Note: the PDK is modified. The flow below ran on ASAP7 with modified .lib files, in which the cells' delays, pin capacitances and power were randomly rescaled. The results are therefore not those of the original ASAP7. The other PDK files (.lef, .gds, wire RC) are unchanged.

$ cat src/rtl/slant_tx_framer.sv
// Buffers SlantMem transmit lanes in a word FIFO and emits framed bytes.
// Define SLANT_TX_CHKSUM_EN to append an XOR checksum byte to each packet.
module slant_tx_framer #(
    parameter int FIFO_DEPTH = 16,
    parameter int PKT_WORDS  = 4
) (
    input  logic                         clk,
    input  logic                         rstn,
    input  logic                         TransValid,
    input  logic [7:0]                   Trans0Data,
    input  logic [7:0]                   Trans1Data,
    input  logic [7:0]                   Trans2Data,
    input  logic [7:0]                   Trans3Data,
    output logic [7:0]                   TxData,
    output logic                         TxValid,
    input  logic                         TxReady,
    output logic                         TxSof,
    output logic                         TxEop,
    output logic [7:0]                   OvfCnt,
    output logic [$clog2(FIFO_DEPTH):0]  FifoLevel
);
    localparam int AW = $clog2(FIFO_DEPTH);
    localparam logic [AW:0] DEPTH_L = (AW+1)'(FIFO_DEPTH);
    localparam logic [AW:0] PKT_L   = (AW+1)'(PKT_WORDS);
    localparam logic [AW:0] LAST_W  = (AW+1)'(PKT_WORDS - 1);

    typedef enum logic [2:0] {IDLE, SYNC0, SYNC1, SEQ, PAYLOAD, CHK} state_t;

    state_t        state;
    logic [31:0]   mem [FIFO_DEPTH];
    logic [AW-1:0] wptr, rptr;
    logic [AW:0]   wcnt;
    logic [AW:0]   lvl_after;
    logic [1:0]    lane, lane_n;
    logic [7:0]    seq;
    logic [7:0]    pay_byte;
    logic [31:0]   rd_word, sel_word;
    logic          xfer, full, push, pop, last_word, start;
`ifdef SLANT_TX_CHKSUM_EN
    logic [7:0]    chk;
`endif

    always_comb begin
        xfer      = TxValid & TxReady;
        full      = (FifoLevel == DEPTH_L);
        push      = TransValid & ~full;
        pop       = xfer & (state == PAYLOAD) & (lane == 2'd3);
        last_word = (wcnt == LAST_W);
        lvl_after = FifoLevel - {{AW{1'b0}}, pop};
        start     = (lvl_after >= PKT_L);
        lane_n    = lane + 2'd1;
        rd_word   = mem[rptr];
        // Crossing into the next word: its lane 0 is already held in the FIFO
        sel_word  = (lane == 2'd3) ? mem[rptr + AW'(1)] : rd_word;
        pay_byte  = sel_word[{lane_n, 3'b000} +: 8];
    end

    always_ff @(posedge clk) begin
        if (push)
            mem[wptr] <= {Trans3Data, Trans2Data, Trans1Data, Trans0Data};
    end

    always_ff @(posedge clk or negedge rstn) begin
        if (!rstn) begin
            wptr      <= '0;
            rptr      <= '0;
            FifoLevel <= '0;
            OvfCnt    <= '0;
        end else begin
            if (push)
                wptr <= wptr + AW'(1);
            if (pop)
                rptr <= rptr + AW'(1);
            case ({push, pop})
                2'b10:   FifoLevel <= FifoLevel + (AW+1)'(1);
                2'b01:   FifoLevel <= FifoLevel - (AW+1)'(1);
                default: FifoLevel <= FifoLevel;
            endcase
            if (TransValid && full && OvfCnt != 8'hFF)
                OvfCnt <= OvfCnt + 8'd1;
        end
    end

    always_ff @(posedge clk or negedge rstn) begin
        if (!rstn) begin
            state   <= IDLE;
            TxValid <= 1'b0;
            TxData  <= 8'h00;
            TxSof   <= 1'b0;
            TxEop   <= 1'b0;
            seq     <= 8'h00;
            wcnt    <= '0;
            lane    <= 2'd0;
`ifdef SLANT_TX_CHKSUM_EN
            chk     <= 8'h00;
`endif
        end else begin
            unique case (state)
                IDLE: if (FifoLevel >= PKT_L) begin
                    state   <= SYNC0;
                    TxValid <= 1'b1;
                    TxData  <= 8'hA5;
                    TxSof   <= 1'b1;
                    TxEop   <= 1'b0;
                end
                SYNC0: if (xfer) begin
                    state  <= SYNC1;
                    TxData <= 8'h5A;
                    TxSof  <= 1'b0;
                end
                SYNC1: if (xfer) begin
                    state  <= SEQ;
                    TxData <= seq;
`ifdef SLANT_TX_CHKSUM_EN
                    chk    <= seq;
`endif
                end
                SEQ: if (xfer) begin
                    state  <= PAYLOAD;
                    TxData <= rd_word[7:0];
                    lane   <= 2'd0;
                    wcnt   <= '0;
`ifdef SLANT_TX_CHKSUM_EN
                    chk    <= chk ^ rd_word[7:0];
`else
                    TxEop  <= 1'b0;
`endif
                end
                PAYLOAD: if (xfer) begin
                    if (lane == 2'd3 && last_word) begin
`ifdef SLANT_TX_CHKSUM_EN
                        state  <= CHK;
                        TxData <= chk;
                        TxEop  <= 1'b1;
`else
                        seq <= seq + 8'd1;
                        if (start) begin
                            state  <= SYNC0;
                            TxData <= 8'hA5;
                            TxSof  <= 1'b1;
                            TxEop  <= 1'b0;
                        end else begin
                            state   <= IDLE;
                            TxValid <= 1'b0;
                            TxData  <= 8'h00;
                            TxEop   <= 1'b0;
                        end
`endif
                    end else begin
                        TxData <= pay_byte;
                        lane   <= lane_n;
                        if (lane == 2'd3)
                            wcnt <= wcnt + (AW+1)'(1);
`ifdef SLANT_TX_CHKSUM_EN
                        chk    <= chk ^ pay_byte;
`else
                        TxEop  <= last_word && (lane_n == 2'd3);
`endif
                    end
                end
`ifdef SLANT_TX_CHKSUM_EN
                CHK: if (xfer) begin
                    seq <= seq + 8'd1;
                    if (start) begin
                        state  <= SYNC0;
                        TxData <= 8'hA5;
                        TxSof  <= 1'b1;
                        TxEop  <= 1'b0;
                    end else begin
                        state   <= IDLE;
                        TxValid <= 1'b0;
                        TxData  <= 8'h00;
                        TxEop   <= 1'b0;
                    end
                end
`endif
                default: state <= IDLE;
            endcase
        end
    end
endmodule

$ cat config.mk
export PLATFORM = asap7
export DESIGN_NAME = slant_tx_framer
export DESIGN_NICKNAME = d
export VERILOG_FILES = /design/src/rtl/slant_tx_framer.sv
export SDC_FILE = /design/constraint.sdc
export NUM_CORES = 1
export LEC_CHECK = 0
export BUFFER_PORTS_ARGS = -buffer_cell BUFx2_ASAP7_75t_R
export CAP_MARGIN = 15
export CORE_UTILIZATION = 63
export CORNER = WC
export DETAILED_ROUTE_END_ITERATION = 10
export PLACE_DENSITY = 0.86
export SLEW_MARGIN = 20
export SYNTH_ARGS = -nofsm -noshare
export SYNTH_HDL_FRONTEND = slang
export SYNTH_SLANG_ARGS = --single-unit
export WC_NLDM_LIB_FILES = /design/modified/asap7sc7p5t_AO_RVT_SS_nldm_211120.lib /design/modified/asap7sc7p5t_INVBUF_RVT_SS_nldm_220122.lib /design/modified/asap7sc7p5t_OA_RVT_SS_nldm_211120.lib /design/modified/asap7sc7p5t_SIMPLE_RVT_SS_nldm_211120.lib /design/modified/asap7sc7p5t_SEQ_RVT_SS_nldm_220123.lib
$ cat constraint.sdc
# times in ps, capacitances in fF
create_clock -name clk -period 565 [get_ports clk]
set_clock_uncertainty 5 [all_clocks]
set_input_delay 56.5 -clock clk [delete_from_list [all_inputs] [get_ports clk]]
set_output_delay 56.5 -clock clk [all_outputs]
set_load 5 [all_outputs]
$ cat asap7_excerpts/config.mk
# Some lines of asap7/config.mk
# A value set with ?= is a default, which the design's own settings replace.
export DONT_USE_CELLS          = *x1p*_ASAP7* *xp*_ASAP7*
export DONT_USE_CELLS          += SDF* ICG*
export PLACE_DENSITY ?= 0.60
export MIN_ROUTING_LAYER       ?= M2
export MIN_CLK_ROUTING_LAYER   ?= M4
export MAX_ROUTING_LAYER       ?= M7
$ cat asap7_excerpts/tech.lef
# Some lines of asap7/lef/asap7_tech_1x_201209.lef
LAYER M2
  TYPE ROUTING ;
  DIRECTION HORIZONTAL ;
  WIDTH 0.018 ;
  PITCH 0.045 0.036 ;
END M2
LAYER M3
  TYPE ROUTING ;
  DIRECTION VERTICAL ;
  PITCH 0.036 ;
  WIDTH 0.018 ;
END M3
LAYER M4
  TYPE ROUTING ;
  DIRECTION HORIZONTAL ;
  PITCH 0.048 ;
  WIDTH 0.024 ;
END M4
LAYER M5
  TYPE ROUTING ;
  DIRECTION VERTICAL ;
  PITCH 0.048 ;
  WIDTH 0.024 ;
END M5
LAYER M6
  TYPE ROUTING ;
  DIRECTION HORIZONTAL ;
  PITCH 0.064 ;
  WIDTH 0.032 ;
END M6
LAYER M7
  TYPE ROUTING ;
  DIRECTION VERTICAL ;
  PITCH 0.064 ;
  WIDTH 0.032 ;
  TYPE ROUTING ;
  DIRECTION VERTICAL ;
END M7
# Some lines of asap7/lef/asap7sc7p5t_28_R_1x_220121a.lef
SITE asap7sc7p5t
  CLASS CORE ;
  SIZE 0.054 BY 0.270 ;
END asap7sc7p5t
$ cat asap7_excerpts/setRC.tcl
# Some lines of asap7/setRC.tcl
# kohm/um and fF/um, for estimates until the routed wires are extracted.
set_layer_rc -layer M2 -resistance 4.62311E-02 -capacitance 1.84542E-01
set_layer_rc -layer M3 -resistance 3.63251E-02 -capacitance 1.53955E-01
set_layer_rc -layer M4 -resistance 2.03083E-02 -capacitance 1.89434E-01
set_layer_rc -layer M5 -resistance 1.93005E-02 -capacitance 1.71593E-01
set_layer_rc -layer M6 -resistance 1.18619E-02 -capacitance 1.76146E-01
set_layer_rc -layer M7 -resistance 1.25311E-02 -capacitance 1.47030E-01
set_wire_rc -signal -resistance 3.23151E-02 -capacitance 1.73323E-01
set_wire_rc -clock -resistance 5.13971E-02 -capacitance 1.44549E-01
$ cat asap7_excerpts/modified/cells.lib
/* modified .lib: these are not the original PDK's values */
/* Excerpt of the modified library that the flow read. It holds, for a selection of cell families,
   the type with the most total area after synthesis (run 1). It also covers part of the worst setup
   path after synthesis (run 1). Delay tables are given for some arcs of that path, cut to the rows
   and columns near its slews and loads. Where several tables fit an arc's edges, the slowest sets
   its delay; tables that set no delay on this path are left out. The other tables are samples, cut
   to their first index points. All files have the units and conditions of the first. Everything
   else is left out. */
/* /design/modified/asap7sc7p5t_AO_RVT_SS_nldm_211120.lib (modified) */
library (asap7sc7p5t_AO_RVT_SS_nldm_211120) {
  delay_model : table_lookup;
  capacitive_load_unit (1,ff);
  leakage_power_unit : "1pW";
  time_unit : "1ps";
  voltage_unit : "1V";
  input_threshold_pct_fall : 50;
  input_threshold_pct_rise : 50;
  nom_voltage : 0.63;
  output_threshold_pct_fall : 50;
  output_threshold_pct_rise : 50;
  slew_lower_threshold_pct_fall : 10;
  slew_lower_threshold_pct_rise : 10;
  slew_upper_threshold_pct_fall : 90;
  slew_upper_threshold_pct_rise : 90;
  lu_table_template (delay_template_7x7_x1) {
    variable_1 : input_net_transition;
    variable_2 : total_output_net_capacitance;
  }
  power_lut_template (power_template_7x7_x1) {
    variable_1 : input_transition_time;
    variable_2 : total_output_net_capacitance;
  }
  cell (AO21x1_ASAP7_75t_R) {
    area : 0.08748;
    leakage_power () {
      value : 1866.82;
    }
    pin (Y) {
      direction : output;
      function : "(A1 * A2) + (B)";
      max_capacitance : 46.08;
      internal_power () {
        related_pin : "B";
        when : "(!A1 * !A2)";
        rise_power (power_template_7x7_x1) {
          index_1 ("5, 10");
          index_2 ("0.72, 1.44, 2.88");
          values ( \
            "0.0602742, 0.0622515, 0.0637626", \
            "0.0585283, 0.060582, 0.0622359" \
          );
        }
      }
    }
    pin (A1) {
      direction : input;
      capacitance : 0.421895;
    }
    pin (A2) {
      direction : input;
      capacitance : 0.433167;
    }
    pin (B) {
      direction : input;
      capacitance : 0.433896;
    }
  }
  cell (AO22x1_ASAP7_75t_R) {
    area : 0.13122;
    pin (Y) {
      direction : output;
      function : "(A1 * A2) + (B1 * B2)";
      max_capacitance : 46.08;
      timing () {
        related_pin : "B1";
        timing_sense : positive_unate;
        timing_type : combinational;
        when : "(!A1 * A2 * B2)";
        cell_rise (delay_template_7x7_x1) {
          index_1 ("20, 40, 80");
          index_2 ("0.72, 1.44");
          values ( \
            "26.4022, 30.8627", \
            "30.2008, 34.6844", \
            "36.1734, 40.7973" \
          );
        }
      }
    }
    pin (A1) {
      direction : input;
      capacitance : 0.28488;
    }
    pin (A2) {
      direction : input;
      capacitance : 0.312157;
    }
    pin (B1) {
      direction : input;
      capacitance : 0.303244;
    }
    pin (B2) {
      direction : input;
      capacitance : 0.324212;
    }
  }
}
/* /design/modified/asap7sc7p5t_INVBUF_RVT_SS_nldm_220122.lib (modified) */
library (asap7sc7p5t_INVBUF_RVT_SS_nldm_211120) {
  lu_table_template (delay_template_7x7_x1) {
    variable_1 : input_net_transition;
    variable_2 : total_output_net_capacitance;
  }
  power_lut_template (power_template_7x7_x1) {
    variable_1 : input_transition_time;
    variable_2 : total_output_net_capacitance;
  }
  cell (BUFx2_ASAP7_75t_R) {
    area : 0.0729;
    leakage_power () {
      value : 3903.81;
    }
    pin (Y) {
      direction : output;
      function : "A";
      max_capacitance : 92.16;
      internal_power () {
        related_pin : "A";
        rise_power (power_template_7x7_x1) {
          index_1 ("5, 10");
          index_2 ("1.44, 2.88");
          values ( \
            "0.136934, 0.143171", \
            "0.135041, 0.141069" \
          );
        }
      }
    }
    pin (A) {
      direction : input;
      capacitance : 0.53689;
    }
  }
  cell (BUFx3_ASAP7_75t_R) {
    area : 0.08748;
    pin (Y) {
      direction : output;
      function : "A";
      max_capacitance : 92.16;
      timing () {
        related_pin : "A";
        timing_sense : positive_unate;
        timing_type : combinational;
        cell_fall (delay_template_7x7_x1) {
          index_1 ("10, 20, 40, 80");
          index_2 ("2.88, 5.76, 11.52");
          values ( \
            "28.0294, 33.3313, 42.7241", \
            "31.4677, 36.7826, 46.1832", \
            "37.9791, 43.314, 52.7108", \
            "48.2414, 53.8098, 63.4165" \
          );
        }
      }
    }
    pin (A) {
      direction : input;
      capacitance : 0.622969;
    }
  }
  cell (INVx1_ASAP7_75t_R) {
    area : 0.04374;
    leakage_power () {
      value : 1315.31;
    }
    pin (Y) {
      direction : output;
      function : "!A";
      max_capacitance : 46.08;
      timing () {
        related_pin : "A";
        timing_sense : negative_unate;
        timing_type : combinational;
        cell_rise (delay_template_7x7_x1) {
          index_1 ("20, 40, 80, 160");
          index_2 ("1.44, 2.88");
          values ( \
            "22.6325, 33.1266", \
            "30.3136, 41.7036", \
            "40.6817, 56.4141", \
            "54.0829, 76.0655" \
          );
        }
      }
    }
    pin (A) {
      direction : input;
      capacitance : 0.700307;
    }
  }
}
/* /design/modified/asap7sc7p5t_OA_RVT_SS_nldm_211120.lib (modified) */
library (asap7sc7p5t_OA_RVT_SS_nldm_211120) {
  lu_table_template (delay_template_7x7_x1) {
    variable_1 : input_net_transition;
    variable_2 : total_output_net_capacitance;
  }
  cell (OA211x2_ASAP7_75t_R) {
    area : 0.11664;
    leakage_power () {
      value : 3097.71;
    }
    pin (Y) {
      direction : output;
      function : "(A1 * B * C) + (A2 * B * C)";
      max_capacitance : 92.16;
      timing () {
        related_pin : "A1";
        timing_sense : positive_unate;
        timing_type : combinational;
        cell_rise (delay_template_7x7_x1) {
          index_1 ("5, 10");
          index_2 ("1.44, 2.88");
          values ( \
            "29.5104, 34.5996", \
            "30.5927, 35.6693" \
          );
        }
      }
    }
    pin (A1) {
      direction : input;
      capacitance : 0.529446;
    }
    pin (A2) {
      direction : input;
      capacitance : 0.563242;
    }
    pin (B) {
      direction : input;
      capacitance : 0.426982;
    }
    pin (C) {
      direction : input;
      capacitance : 0.438933;
    }
  }
}
/* /design/modified/asap7sc7p5t_SIMPLE_RVT_SS_nldm_211120.lib (modified) */
library (asap7sc7p5t_SIMPLE_RVT_SS_nldm_211120) {
  lu_table_template (delay_template_7x7_x1) {
    variable_1 : input_net_transition;
    variable_2 : total_output_net_capacitance;
  }
  cell (AND2x2_ASAP7_75t_R) {
    area : 0.08748;
    leakage_power () {
      value : 2529.48;
    }
    pin (Y) {
      direction : output;
      function : "(A * B)";
      max_capacitance : 92.16;
      timing () {
        related_pin : "A";
        timing_sense : positive_unate;
        timing_type : combinational;
        cell_rise (delay_template_7x7_x1) {
          index_1 ("5, 10, 20");
          index_2 ("1.44, 2.88, 5.76");
          values ( \
            "25.4984, 30.6112, 39.6162", \
            "26.7834, 31.8936, 40.9049", \
            "29.1439, 34.2382, 43.2467" \
          );
        }
      }
    }
    pin (A) {
      direction : input;
      capacitance : 0.487771;
    }
    pin (B) {
      direction : input;
      capacitance : 0.534523;
    }
  }
  cell (FAx1_ASAP7_75t_R) {
    area : 0.20412;
    leakage_power () {
      value : 6610.36;
    }
    pin (CON) {
      direction : output;
      function : "(!A * !B) + (!A * !CI) + (!B * !CI)";
      max_capacitance : 46.08;
      timing () {
        related_pin : "B";
        timing_sense : negative_unate;
        timing_type : combinational;
        when : "(A * !CI)";
        cell_fall (delay_template_7x7_x1) {
          index_1 ("40, 80");
          index_2 ("0.72, 1.44, 2.88");
          values ( \
            "32.5016, 38.9377, 51.3282", \
            "42.8881, 51.1178, 64.7284" \
          );
        }
      }
    }
    pin (SN) {
      direction : output;
      function : "(A * B * !CI) + (A * !B * CI) + (!A * B * CI) + (!A * !B * !CI)";
      max_capacitance : 46.08;
    }
    pin (A) {
      direction : input;
      capacitance : 1.37876;
    }
    pin (B) {
      direction : input;
      capacitance : 1.50861;
    }
    pin (CI) {
      direction : input;
      capacitance : 1.1448;
    }
  }
  cell (NAND2x1_ASAP7_75t_R) {
    area : 0.08748;
    leakage_power () {
      value : 1427.86;
    }
    pin (Y) {
      direction : output;
      function : "(!A) + (!B)";
      max_capacitance : 46.08;
      timing () {
        related_pin : "A";
        timing_sense : negative_unate;
        timing_type : combinational;
        cell_rise (delay_template_7x7_x1) {
          index_1 ("5, 10, 20");
          index_2 ("0.72, 1.44, 2.88");
          values ( \
            "9.51061, 12.5263, 18.4306", \
            "10.5553, 13.5968, 19.5257", \
            "12.803, 15.8261, 21.7551" \
          );
        }
      }
    }
    pin (A) {
      direction : input;
      capacitance : 0.897152;
    }
    pin (B) {
      direction : input;
      capacitance : 0.896711;
    }
  }
  cell (NOR2x1_ASAP7_75t_R) {
    area : 0.08748;
    leakage_power () {
      value : 1568.93;
    }
    pin (Y) {
      direction : output;
      function : "(!A * !B)";
      max_capacitance : 46.08;
      timing () {
        related_pin : "A";
        timing_sense : negative_unate;
        timing_type : combinational;
        cell_rise (delay_template_7x7_x1) {
          index_1 ("20, 40, 80, 160");
          index_2 ("0.72, 1.44, 2.88, 5.76");
          values ( \
            "20.7945, 26.1276, 36.6284, 57.3562", \
            "25.1941, 31.5366, 42.569, 63.3557", \
            "30.3475, 38.3955, 51.5959, 74.6024", \
            "35.5756, 46.3284, 63.6744, 92.1471" \
          );
        }
      }
    }
    pin (A) {
      direction : input;
      capacitance : 0.949607;
    }
    pin (B) {
      direction : input;
      capacitance : 0.965211;
    }
  }
  cell (OR3x1_ASAP7_75t_R) {
    area : 0.08748;
    leakage_power () {
      value : 1394.02;
    }
    pin (Y) {
      direction : output;
      function : "(A) + (B) + (C)";
      max_capacitance : 46.08;
    }
    pin (A) {
      direction : input;
      capacitance : 0.560163;
    }
    pin (B) {
      direction : input;
      capacitance : 0.521121;
    }
    pin (C) {
      direction : input;
      capacitance : 0.521652;
    }
  }
  cell (OR5x1_ASAP7_75t_R) {
    area : 0.11664;
    pin (Y) {
      direction : output;
      function : "(A) + (B) + (C) + (D) + (E)";
      max_capacitance : 46.08;
      timing () {
        related_pin : "D";
        timing_sense : positive_unate;
        timing_type : combinational;
        cell_fall (delay_template_7x7_x1) {
          index_1 ("10, 20, 40");
          index_2 ("0.72, 1.44");
          values ( \
            "80.5643, 88.6431", \
            "82.7884, 90.8655", \
            "86.5409, 94.6116" \
          );
        }
      }
    }
    pin (A) {
      direction : input;
      capacitance : 0.492719;
    }
    pin (B) {
      direction : input;
      capacitance : 0.443434;
    }
    pin (C) {
      direction : input;
      capacitance : 0.441858;
    }
    pin (D) {
      direction : input;
      capacitance : 0.443163;
    }
    pin (E) {
      direction : input;
      capacitance : 0.481103;
    }
  }
  cell (TIEHIx1_ASAP7_75t_R) {
    area : 0.04374;
    leakage_power () {
      value : 1.86206;
    }
    pin (H) {
      direction : output;
      function : "1";
    }
  }
  cell (XNOR2x2_ASAP7_75t_R) {
    area : 0.16038;
    leakage_power () {
      value : 6920.72;
    }
    pin (Y) {
      direction : output;
      function : "(A * B) + (!A * !B)";
      max_capacitance : 92.16;
      timing () {
        related_pin : "B";
        timing_sense : negative_unate;
        timing_type : combinational;
        when : "!A";
        cell_fall (delay_template_7x7_x1) {
          index_1 ("5, 10, 20");
          index_2 ("1.44, 2.88");
          values ( \
            "57.4647, 63.7448", \
            "59.2836, 65.5661", \
            "62.6657, 68.9354" \
          );
        }
      }
    }
    pin (A) {
      direction : input;
      capacitance : 0.75784;
    }
    pin (B) {
      direction : input;
      capacitance : 0.721384;
    }
  }
}
/* /design/modified/asap7sc7p5t_SEQ_RVT_SS_nldm_220123.lib (modified) */
library (asap7sc7p5t_SEQ_RVT_SS_nldm_220123) {
  lu_table_template (delay_template_7x7) {
    variable_1 : input_net_transition;
    variable_2 : total_output_net_capacitance;
  }
  power_lut_template (passive_power_template_7x1) {
    variable_1 : input_transition_time;
  }
  cell (DFFASRHQNx1_ASAP7_75t_R) {
    area : 0.37908;
    pin (QN) {
      direction : output;
      function : "IQN";
      max_capacitance : 46.08;
      timing () {
        related_pin : "CLK";
        timing_sense : non_unate;
        timing_type : rising_edge;
        cell_fall (delay_template_7x7) {
          index_1 ("5, 10, 20");
          index_2 ("2.88, 5.76");
          values ( \
            "65.4532, 78.3997", \
            "66.6225, 79.5602", \
            "68.9428, 81.8861" \
          );
        }
      }
    }
    pin (CLK) {
      direction : input;
      capacitance : 0.516439;
    }
    pin (D) {
      direction : input;
      capacitance : 0.628095;
    }
    pin (RESETN) {
      direction : input;
      capacitance : 0.83779;
    }
    pin (SETN) {
      direction : input;
      capacitance : 1.22143;
    }
    ff (IQN,IQNN) {
      clear : "!SETN";
      clocked_on : "CLK";
      next_state : "!D";
      preset : "!RESETN";
    }
  }
  cell (DFFHQNx1_ASAP7_75t_R) {
    area : 0.2916;
    leakage_power () {
      value : 6359.44;
    }
    pin (QN) {
      direction : output;
      function : "IQN";
      max_capacitance : 46.08;
    }
    pin (CLK) {
      direction : input;
      capacitance : 0.531499;
      internal_power () {
        when : "(!D * !QN)";
        fall_power (passive_power_template_7x1) {
          index_1 ("5, 10");
          values ( \
            "0.297859, 0.296471" \
          );
        }
      }
    }
    pin (D) {
      direction : input;
      capacitance : 0.624424;
    }
    ff (IQN,IQNN) {
      clocked_on : "CLK";
      next_state : "!D";
    }
  }
}
# results with the modified .lib
-- The excerpt's cells in the synthesized netlist (run 1)
- cells by type (library cell ; number ; area of all instances (um^2)):
    DFFHQNx1 ; 512 ; 149.299
    AO21x1 ; 646 ; 56.512
    BUFx2 ; 749 ; 54.602
    NOR2x1 ; 539 ; 47.152
    OA211x2 ; 199 ; 23.211
    DFFASRHQNx1 ; 50 ; 18.954
    NAND2x1 ; 161 ; 14.084
    INVx1 ; 206 ; 9.010
    OR3x1 ; 103 ; 9.010
    AND2x2 ; 97 ; 8.486
    BUFx3 ; 32 ; 2.799
    XNOR2x2 ; 16 ; 2.566
    AO22x1 ; 19 ; 2.493
    FAx1 ; 2 ; 0.408
    OR5x1 ; 2 ; 0.233
    TIEHIx1 ; 1 ; 0.044
    other types (29) ; 281 ; 33.636
    all cells ; 3615 ; 432.501

-- Worst setup path after synthesis (run 1), arc by arc
No wires, ideal clock.
- kind: reg2reg
- launch clock arrival: 0.0 ps
- arc by arc (library cell ; timing arc ; transitions ; slew at the input (ps) ; fanout ; load capacitance (fF) ; cell delay (ps) ; arrival at the output (ps)):
    DFFASRHQNx1 ; CLK->QN ; rise->fall ; 0.0 ; 4 ; 3.15 ; 65.5 ; 65.5
    OR2x6 ; A->Y ; fall->fall ; 39.5 ; 6 ; 3.08 ; 55.8 ; 121.3
    OR5x1 ; D->Y ; fall->fall ; 21.1 ; 1 ; 0.62 ; 81.9 ; 203.2
    BUFx3 ; A->Y ; fall->fall ; 28.5 ; 7 ; 5.18 ; 38.5 ; 241.7
    NOR2x1 ; A->Y ; fall->rise ; 23.3 ; 4 ; 3.17 ; 39.7 ; 281.4
    FAx1 ; CI->CON ; rise->fall ; 59.9 ; 2 ; 1.24 ; 40.5 ; 321.9
    INVx1 ; A->Y ; fall->rise ; 61.5 ; 2 ; 1.93 ; 40.6 ; 362.5
    FAx1 ; B->CON ; rise->fall ; 49.3 ; 2 ; 1.23 ; 39.8 ; 402.3
    NOR2x1 ; A->Y ; fall->rise ; 63.6 ; 1 ; 0.30 ; 24.0 ; 426.2
    AO22x1 ; B1->Y ; rise->rise ; 23.2 ; 1 ; 0.72 ; 27.0 ; 453.3
    XNOR2x2 ; B->Y ; rise->fall ; 16.9 ; 1 ; 0.62 ; 58.1 ; 511.3
- data arrival time: 511.3 ps
- required time: 551.9 ps
- path slack: 40.6 ps

# results with the modified .lib
==> results of run 1 <==
==> final cells by class <==
cell class	instances	area share
Multi-Input combinational cell	2058	0.474
Sequential cell	562	0.405
Timing Repair Buffer	205	0.0445
Clock buffer	43	0.0281
Inverter	208	0.0222
Tap cell	241	0.0169
Tie cell	50	0.00527
Clock inverter	14	0.00334
==> cells by family (layout without fill, tap and decap cells) <==
| kind of cell | Yosys count | in the layout | share of synthesized area |
|---|---|---|---|
| flops | 562 | 562 | 0.389 |
| other cells | 1 | 50 | 0.000101 |
| fa+ha+maj | 2 | 2 | 0.000944 |
| simple gates | 997 | 997 | 0.204 |
| xor+xnor | 24 | 24 | 0.00900 |
| buf+inv | 994 | 470 | 0.155 |
| compound gates | 1035 | 1035 | 0.242 |
==> state kept, by name, summed over array words and instances, names as in the netlist, 2 cells and up <==
| signal | count |
|---|---|
| seq | 8 |
| mem | 512 |
| OvfCnt | 8 |
| rptr | 4 |
| TxData | 8 |
| state | 3 |
| FifoLevel | 5 |
| wcnt | 5 |
| lane | 2 |
| wptr | 4 |
==> power breakdown <==
part / total [mW] / switching (mW) / internal [mW]
Combinational: 1.45 / 0.711 / 0.734
Clock: 0.714 / 0.366 / 0.348
Sequential: 1.58 / 0.378 / 1.19
Total: 3.74 / 1.45 / 2.28
==> placed cells by master (no fill, tap or decap), types with 21 or more instances in the layout <==
cell / Yosys / routed
BUFx16f: 0 / 29
TIEHIx1: 1 / 50
AND4x1: 21 / 21
INVx1: 206 / 203
AO221x1: 59 / 59
OA211x2: 199 / 199
AND3x1: 46 / 46
AO21x1: 646 / 646
NOR2x1: 539 / 538
DFFHQNx1: 512 / 512
DFFASRHQNx1: 50 / 50
OAI21x1: 23 / 23
OA21x2: 39 / 39
AND2x2: 97 / 97
BUFx2: 749 / 157
OR3x1: 103 / 103
NAND2x1: 161 / 161
==> path summary, 6_finish.rpt <==
path	from	end	slack, ps	cells past startpoint
min in group asynchronous	rstn	FifoLevel[1]	19	5
hold / removal	Trans1Data[4]	mem[1][12]	10	4
setup reg to reg	rptr[0]	TxData[1]	9	10
max in group asynchronous	rstn	seq[1]	484	5
setup / recovery	rptr[0]	TxData[1]	9	10
hold reg to reg	TxSof	TxSof	52	1
==> metal layers <==
layer,share of wire,wire [um],global-route usage,vias to the layer above
M1,-,-,-,10500
M2,0.33,2970,0.311,15200
M3,0.50,4520,0.283,2354
M4,0.15,1380,0.0294,221
M5,0.021,194,0.0205,4
M6,0.00011,1,0,2
M7,0.00066,6,0.000842,-
==> worst min-delay path, cell delays in order <==
cell	delay, ps
BUFx2	21
BUFx2	24
BUFx2	42
AO21x1	31
==> repair_timing <==
action | CTS | global route
hold endpoints to repair | 553 | 0
hold buffers | 70 | 0
setup endpoints to repair | 0 | 8
setup buffers | 0 | 2
==> cells in the mapped netlist, types with 5 or more instances <==
library cell,number
OR3x1,103
DFFASRHQNx1,50
OR2x2,14
XOR2x2,5
NOR2x1,539
OA211x2,199
OA21x2,39
AND3x1,46
BUFx2,749
AO32x1,8
AND2x2,97
OR4x1,7
AO221x1,59
DFFHQNx1,512
AO22x1,19
NAND2x1,161
XNOR2x2,16
AO21x1,646
BUFx3,32
AOI21x1,18
OAI21x1,23
OA22x2,5
AND4x1,21
INVx1,206
==> metrics by stage <==
stage	util	instances	area (um2)	total power [mW]	setup WS, ps
after global routing	0.613	3381	415	3.86	7.20
final	0.613	3381	415	3.74	8.85
after floorplan	-	3664	435	3.31	40.6
after detailed placement	0.585	3250	396	3.00	49.0
after global placement	0.585	3250	396	2.96	48.4
after CTS	0.612	3377	414	3.71	41.3
==> impl_metrics.py, run 1 <==
metrics = {
    "layout": {
        "regArea_um2": 168,
        "fill_cells": 3276,
        "nets": 3154,
        "drive_above_1_share": 0.208,
        "antenna_cells": 0,
        "syn2layout_area_growth_pct": -3.99,
        "multi_input_area_um2": 197,
    },
    "worst_setup_path": {
        "worst-setup-path-type": "reg -> reg",
        "critPathBufInv": 3,
        "crit_path_end_kind": "register",
        "slowest_stage": "DFFASRHQNx1",
        "critical_path_required_ps": 694,
        "worstPathArrival_ps": 685,
        "cp_max_fo": 42,
        "max_stage_delay_ps": 79,
        "cp_common_cell": "BUFx24",
        "cp-start-kind": "register",
        "crit_chain": "BUFx24 -> BUFx24 -> NOR2x2 -> BUFx2 -> AND2x2 -> AOI21x1 -> AO221x1 -> OA211x2 -> OR3x1 -> AO32x1",
        "cp_top_family": "buffers and inverters",
    },
    "timing": {
        "finalCritPeriodShare": 0.984,
        "fmax_mhz": 1800,
        "fin_crit_ps": 556,
        "setup_viol": 0,
        "hold_viol_final": 0,
        "fin_tns_setup_ps": 0,
        "slew_headroom": 0.221,
        "worstMarginPinSlew_ps": 249,
        "rsz0062_at_grt": "false",
        "hold_slack_ps": 10.1,
        "drv_slew": 0,
    },
    "synthesis": {
        "syn_area_um2": 433,
        "synth-main-ff-cell": "DFFHQNx1",
        "synth.area.top_cells": "DFFHQNx1 35%, AO21x1 13%, BUFx2 13%, NOR2x1 11%, OA211x2 5.4%",
        "synth_top_area_frac": 0.345,
        "synth_seq_area_share": 0.389,
        "synth.largest_area_cell": "DFFHQNx1",
        "ys_types": 45,
        "async_flop_share": 0.0890,
        "synthCells": 3615,
        "yosysWarnings": 1,
        "synth_seq_cells": 562,
        "avgSynthCellArea_um2": 0.120,
    },
    "global_route": {
        "grt_pass1_wl_um": 13700,
        "grt_max_degree": 120,
        "grt_remaining_overflow": 0,
        "grt_util_all_layers": 0.133,
        "grt_pass1_vias": 25200,
    },
    "floorplan": {
        "coreArea_um2": 677,
        "rows": 96,
        "die_y_um": 28.2,
        "ios": 60,
        "fp.dieArea_um2": 795,
        "die_x_um": 28.2,
        "start_util": 0.638,
    },
    "drt": {
        "ant_nets": 0,
        "wire_per_inst_um": 2.68,
        "wirelength_um": 9070,
        "vias_per_cell": 8.35,
        "drt_iter0_markers": 799,
        "firstDrtPassIters": 4,
        "via_count": 28200,
        "drc_errors": 0,
    },
    "power": {
        "vdd_drop_max_v": 0.00450,
        "powerDensity_nw_per_um2": 9000,
        "p_leak_nw": 7570,
    },
    "clock_network": {
        "clk_latency_ps": 146,
        "cts_tree": "built",
        "cts_sinks": 562,
        "clkTransAtPathRegs_ps": 28,
        "cts_buffers": 31,
        "clockBufferDepth": 3,
        "htree_levels": 1,
        "clockRootBuffer": "BUFx8",
    },
    "placed_design": {
        "place_congestion": 0.607,
        "hpwl_um": 5580,
        "io_buffers": 59,
    },
    "status": {
        "run_status": "finished, final reports clean",
    },
    "worst_hold_path": {
        "hp-class": "in -> reg",
    },
    "run": {
        "drv_cap": 0,
    },
}
Power figures use the tool's default switching activity.
==> run 2: changes to the inputs <==
- ABC_AREA: default -> 1
- GPL_ROUTABILITY_DRIVEN: default -> 0
# results with the modified .lib
==> impl_metrics.py, run 2 <==
metrics = {
    "synthesis": {
        "synth_most_common_cell": "NAND2x1",
        "synth_compound_area_frac": 0.258,
        "synth_xor_area_frac": 0.00700,
        "synth.area.top_cells": "DFFHQNx1 32%, NAND2x1 14%, OA21x2 7.9%, AO21x1 7.7%, AOI21x1 6.1%",
        "yosys-top-cells-count": "766 x NAND2x1, 512 x DFFHQNx1, 408 x AO21x1, 370 x BUFx2, 358 x OA21x2",
        "async_flop_share": 0.0890,
        "synth_simple_gate_area_frac": 0.251,
        "synth-main-ff-cell": "DFFHQNx1",
        "ys_types": 36,
        "synth_fa_ha_area_frac": 0.000883,
        "synth_seq_area_share": 0.364,
        "syn_area_um2": 462,
        "synth_top_area_frac": 0.323,
        "synthCells": 3773,
        "synth_seq_cells": 562,
        "synth.largest_area_cell": "DFFHQNx1",
        "avgSynthCellArea_um2": 0.123,
        "synth_comb_area_leader": "compound AO/OA/AOI/OAI gates",
        "yosysWarnings": 1,
    },
    "worst_setup_path": {
        "crit_path_end_kind": "register",
        "worstPathArrival_ps": 649,
        "worst-setup-path-type": "reg -> reg",
        "cp_max_fo": 9,
        "critPathBufInv": 4,
        "critical_path.startpoint": "state[2]",
        "max_stage_delay_ps": 74,
        "cp_common_cell": "INVx2",
        "r2r-start": "state[2]",
        "critical_path_required_ps": 682,
        "cp_top_family": "simple AND/OR/NAND/NOR gates",
        "cp-start-kind": "register",
        "crit_chain": "INVx2 -> NAND3x2 -> NOR2x2 -> NAND2x2 -> INVx2 -> NAND2x1 -> INVx2 -> FAx1 -> INVx1 -> FAx1 -> XOR2x2 -> NOR2x1 -> AO221x1",
        "slowest_stage": "DFFASRHQNx1",
    },
    "clock_network": {
        "clk_latency_ps": 147,
        "cts_buffers": 31,
        "clkTransAtPathRegs_ps": 26,
        "cts_tree": "built",
        "htree_levels": 1,
        "cts_sinks": 562,
        "clockRootBuffer": "BUFx8",
        "clockBufferDepth": 3,
    },
    "global_route": {
        "grt_remaining_overflow": 0,
        "grt_pass1_wl_um": 14400,
        "grt_util_all_layers": 0.131,
        "grt_pass1_vias": 26700,
        "grt_max_degree": 151,
    },
    "power": {
        "p_leak_nw": 8710,
        "powerDensity_nw_per_um2": 8960,
        "vdd_drop_max_v": 0.00672,
    },
    "timing": {
        "slew_headroom": -0.303,
        "fin_tns_setup_ps": 0,
        "hold_viol_final": 0,
        "fin_crit_ps": 532,
        "finalCritPeriodShare": 0.942,
        "drv_slew": 89,
        "hold_slack_ps": 3.62,
        "fmax_mhz": 1880,
        "rsz0062_at_grt": "false",
        "worstMarginPinSlew_ps": 417,
        "setup_viol": 0,
    },
    "drt": {
        "drt_iter0_markers": 652,
        "drc_errors": 0,
        "ant_nets": 0,
        "firstDrtPassIters": 6,
        "wirelength_um": 9420,
        "wire_per_inst_um": 2.46,
        "vias_per_cell": 7.79,
        "via_count": 29900,
    },
    "layout": {
        "final_common_cell": "NAND2x1",
        "syn2layout_area_growth_pct": 0.0283,
        "stdcell_area_um2": 463,
        "regMostFlops": "mem",
        "drive_above_1_share": 0.198,
        "largest_reg_flops": 512,
        "nets": 3598,
        "antenna_cells": 0,
        "mostFrequentLayoutCells": "766 x NAND2x1, 512 x DFFHQNx1, 408 x AO21x1, 358 x OA21x2, 321 x INVx1",
        "stdcell_count": 3834,
    },
    "status": {
        "violations": "max-slew violations",
        "run_status": "finished, violations left",
    },
    "placed_design": {
        "placedCellCount": 3705,
        "io_buffers": 59,
        "hpwl_um": 5870,
        "detailed_place.area_um2": 444,
    },
    "floorplan": {
        "coreArea_um2": 730,
        "die_y_um": 29.1,
        "start_util": 0.633,
        "fp.dieArea_um2": 846,
        "rows": 100,
        "die_x_um": 29.1,
        "ios": 60,
    },
    "worst_hold_path": {
        "hp-class": "in -> reg",
        "hp-start": "TxReady",
    },
    "run": {
        "drv_cap": 0,
    },
}
## run 2: cell families after synthesis
logic type	after synthesis
buffers and inverters	838
DFF	562
other	1
xor gates and xnor gates	20
AOI/OAI and AO/OA	1148
and+or+nand+nor	1202
adders and majority gates	2
## run 2: per-stage QoR
step	worst slack, ps	utilization	power [mW]
2_1_floorplan	26.7	-	3.43
3_3_place_gp	37.6	0.608	3.41
3_5_place_dp	28.9	0.608	3.44
4_1_cts	14.8	0.632	4.12
5_1_grt	10.0	0.633	4.29
6_report	32.6	0.633	4.14
## run 2: timing repair
| item | 4_1_cts | 5_1_grt |
|---|---|---|
| setup buffers | 0 | 1 |
| hold endpoints to repair | 374 | 0 |
| endpoints found under the setup margin | 0 | 1 |
| hold buffers | 70 | 0 |
## run 2: worst paths after layout
| path | end | slack [ps] | cells past startpoint |
|---|---|---|---|
| max | FifoLevel[3] | 33 | 13 |
| max reg2reg | FifoLevel[3] | 33 | 13 |
| min | state[0] | 4 | 6 |
| max in group asynchronous | OvfCnt[0] | 492 | 5 |
| min reg2reg | TxSof | 49 | 1 |
| min in group asynchronous | seq[2] | 16 | 5 |
## run 2: per-layer routing
| metal | vias to the layer above | wire length [um] | global-route usage |
|---|---|---|---|
| M1 | 11400 | - | - |
| M2 | 16400 | 3400 | 0.327 |
| M3 | 1948 | 4590 | 0.269 |
| M4 | 130 | 1260 | 0.0229 |
| M5 | 2 | 164 | 0.0150 |
| M6 | 0 | 2 | 0 |
| M7 | - | 0 | 0 |
## run 2: area by class of cell
cell class / instances / area, um2
clock buffer: 47 / 11.2
fill: 3628 / 268
tie: 50 / 2.19
clock inverter: 9 / 0.860
multi-input combinational: 2372 / 239
timing repair buffer: 203 / 18.6
inverter: 340 / 15.3
sequential: 562 / 168
tap: 251 / 7.32
## run 2: power by group
group	internal (mW)	total [mW]	switching [mW]
combinational	0.854	2.04	1.19
clock	0.324	0.686	0.361
sequential	1.12	1.41	0.290
## run 2: worst reg2reg max path, stage delays in order (launching register included)
cell and delay [ps]:
DFFASRHQNx1 74, INVx2 33, NAND3x2 33, NOR2x2 41
NAND2x2 17, INVx2 19, NAND2x1 23, INVx2 30
FAx1 50, INVx1 39, FAx1 45, XOR2x2 58
NOR2x1 19, AO221x1 25
==> run 3: changes to the inputs <==
- clock period: 565 -> 522 ps (I/O delays scaled with it)
# results with the modified .lib
==> impl_metrics.py, run 3 (synthesis results as in run 2) <==
metrics = {
    "status": {
        "run_status": "finished, final reports clean",
    },
    "layout": {
        "regMostFlops": "mem",
        "final_common_cell": "NAND2x1",
        "largest_reg_flops": 512,
        "stdcell_count": 3834,
        "nets": 3598,
        "multi_input_area_um2": 239,
        "drive_above_1_share": 0.199,
        "regArea_um2": 168,
        "mostFrequentLayoutCells": "765 x NAND2x1, 512 x DFFHQNx1, 408 x AO21x1, 358 x OA21x2, 320 x INVx1",
        "syn2layout_area_growth_pct": 0.325,
        "antenna_cells": 0,
        "fill_cells": 3726,
        "stdcell_area_um2": 464,
    },
    "clock_network": {
        "cts_buffers": 34,
        "clkTransAtPathRegs_ps": 23,
        "htree_levels": 2,
        "clockRootBuffer": "BUFx8",
        "clk_latency_ps": 128,
        "cts.repair.resized": 0,
        "cts_tree": "built",
        "clockBufferDepth": 3,
        "cts_setup_buffers": 0,
        "cts_sinks": 562,
    },
    "floorplan": {
        "die_x_um": 29.1,
        "ios": 60,
        "die_y_um": 29.1,
        "start_util": 0.633,
        "rows": 100,
        "coreArea_um2": 730,
        "fp.dieArea_um2": 846,
    },
    "power": {
        "p_leak_nw": 8780,
        "vdd_drop_max_v": 0.00580,
        "powerDensity_nw_per_um2": 9800,
    },
    "drt": {
        "ant_nets": 0,
        "drc_errors": 0,
        "wirelength_um": 9560,
        "firstDrtPassIters": 4,
        "vias_per_cell": 7.85,
        "via_count": 30100,
        "drt_iter0_markers": 630,
        "wire_per_inst_um": 2.49,
    },
    "global_route": {
        "grt_use_m4": 0.0319,
        "grt_remaining_overflow": 0,
        "grt_max_degree": 151,
        "grt_util_all_layers": 0.133,
        "m3_usage": 0.275,
        "grtUsagem2": 0.319,
        "grt_pass1_wl_um": 14500,
        "grt_pass1_vias": 26800,
        "gr-max-usage-layer": "M2",
    },
    "placed_design": {
        "io_buffers": 59,
        "detailed_place.area_um2": 446,
        "placedCellCount": 3712,
        "hpwl_um": 6050,
    },
    "timing": {
        "fmax_mhz": 2000,
        "worstMarginPinSlew_ps": 273,
        "fin_tns_setup_ps": 0,
        "drv_slew": 0,
        "slew_headroom": 0.147,
        "finalCritPeriodShare": 0.957,
        "hold_viol_final": 0,
        "rsz0062_at_grt": "false",
        "fin_crit_ps": 500,
        "setup_viol": 0,
    },
    "run": {
        "drv_cap": 0,
    },
    "worst_hold_path": {
        "hp-class": "in -> reg",
    },
    "worst_setup_path": {
        "cp-start-kind": "register",
        "worst-setup-path-type": "reg -> reg",
        "cp_max_fo": 5,
        "worstPathArrival_ps": 601,
        "critical_path_required_ps": 624,
        "crit_path_end_kind": "register",
    },
}
## run 3: cell count changes in the layout (fill, tap and decap cells not counted), sizes merged
cell,previous run,this run
BUF,250,252
CKINVDC,1,0
INV,348,347
## run 3: area by class of cell
type                       count  share of cell area
tap                          251              0.0158
timing repair buffer         200              0.0401
inverter                     340              0.0330
tie                           50             0.00471
clock buffer                  52              0.0276
multi-input combinational   2372               0.515
clock inverter                 7             0.00107
sequential                   562               0.363
## run 3: critical path: stages (launching register included)
cell	delay, ps
DFFASRHQNx1	63
INVx2	19
NAND2x1	29
INVx2	42
NAND2x2	22
INVx3	19
NAND2x2	17
INVx2	23
FAx1	57
INVx1	37
FAx1	38
XOR2x2	60
NOR2x1	19
AO221x1	24
## run 3: report_power, final
group	internal (mW)	switching (mW)	total [mW]	leakage (nW)
clock	0.398	0.393	0.791	574
sequential	1.22	0.315	1.53	3490
combinational	0.921	1.30	2.22	4720
## run 3: worst paths after layout
| path | start | to | slack [ps] | depth (start not counted) |
|---|---|---|---|---|
| min reg2reg | OvfCnt[5] | OvfCnt[5] | 48 | 1 |
| min in group asynchronous | rstn | FifoLevel[3] | 23 | 5 |
| max reg2reg | TxValid | FifoLevel[3] | 22 | 13 |
| max in group asynchronous | rstn | TxData[7] | 398 | 6 |
| max | TxValid | FifoLevel[3] | 22 | 13 |
| min | Trans0Data[2] | mem[15][2] | 4 | 3 |
## run 3: timing repair
action	4_1_cts	5_1_grt
hold buffers	54	7
setup endpoints to repair	0	0
hold endpoints to repair	366	32
## run 3: through the flow
step	util	hold WS [ps]	setup slack, ps	power (mW)
after floorplan	-	29.4	5.91	3.71
after global placement	0.610	47.7	36.7	3.71
after detailed placement	0.610	48.1	27.3	3.74
after CTS	0.634	0.0820	24.1	4.52
after global routing	0.635	0.831	3.02	4.70
final	0.635	3.88	22.5	4.55
## run 3: layer usage
| metal | routed length [um] | share of wire | vias up |
|---|---|---|---|
| M2 | 3280 | 0.34 | 16500 |
| M6 | 0 | 0 | 0 |
| M1 | - | - | 11400 |
| M4 | 1370 | 0.14 | 166 |
| M5 | 211 | 0.022 | 0 |
| M7 | 0 | 0 | - |
| M3 | 4700 | 0.49 | 2029 |
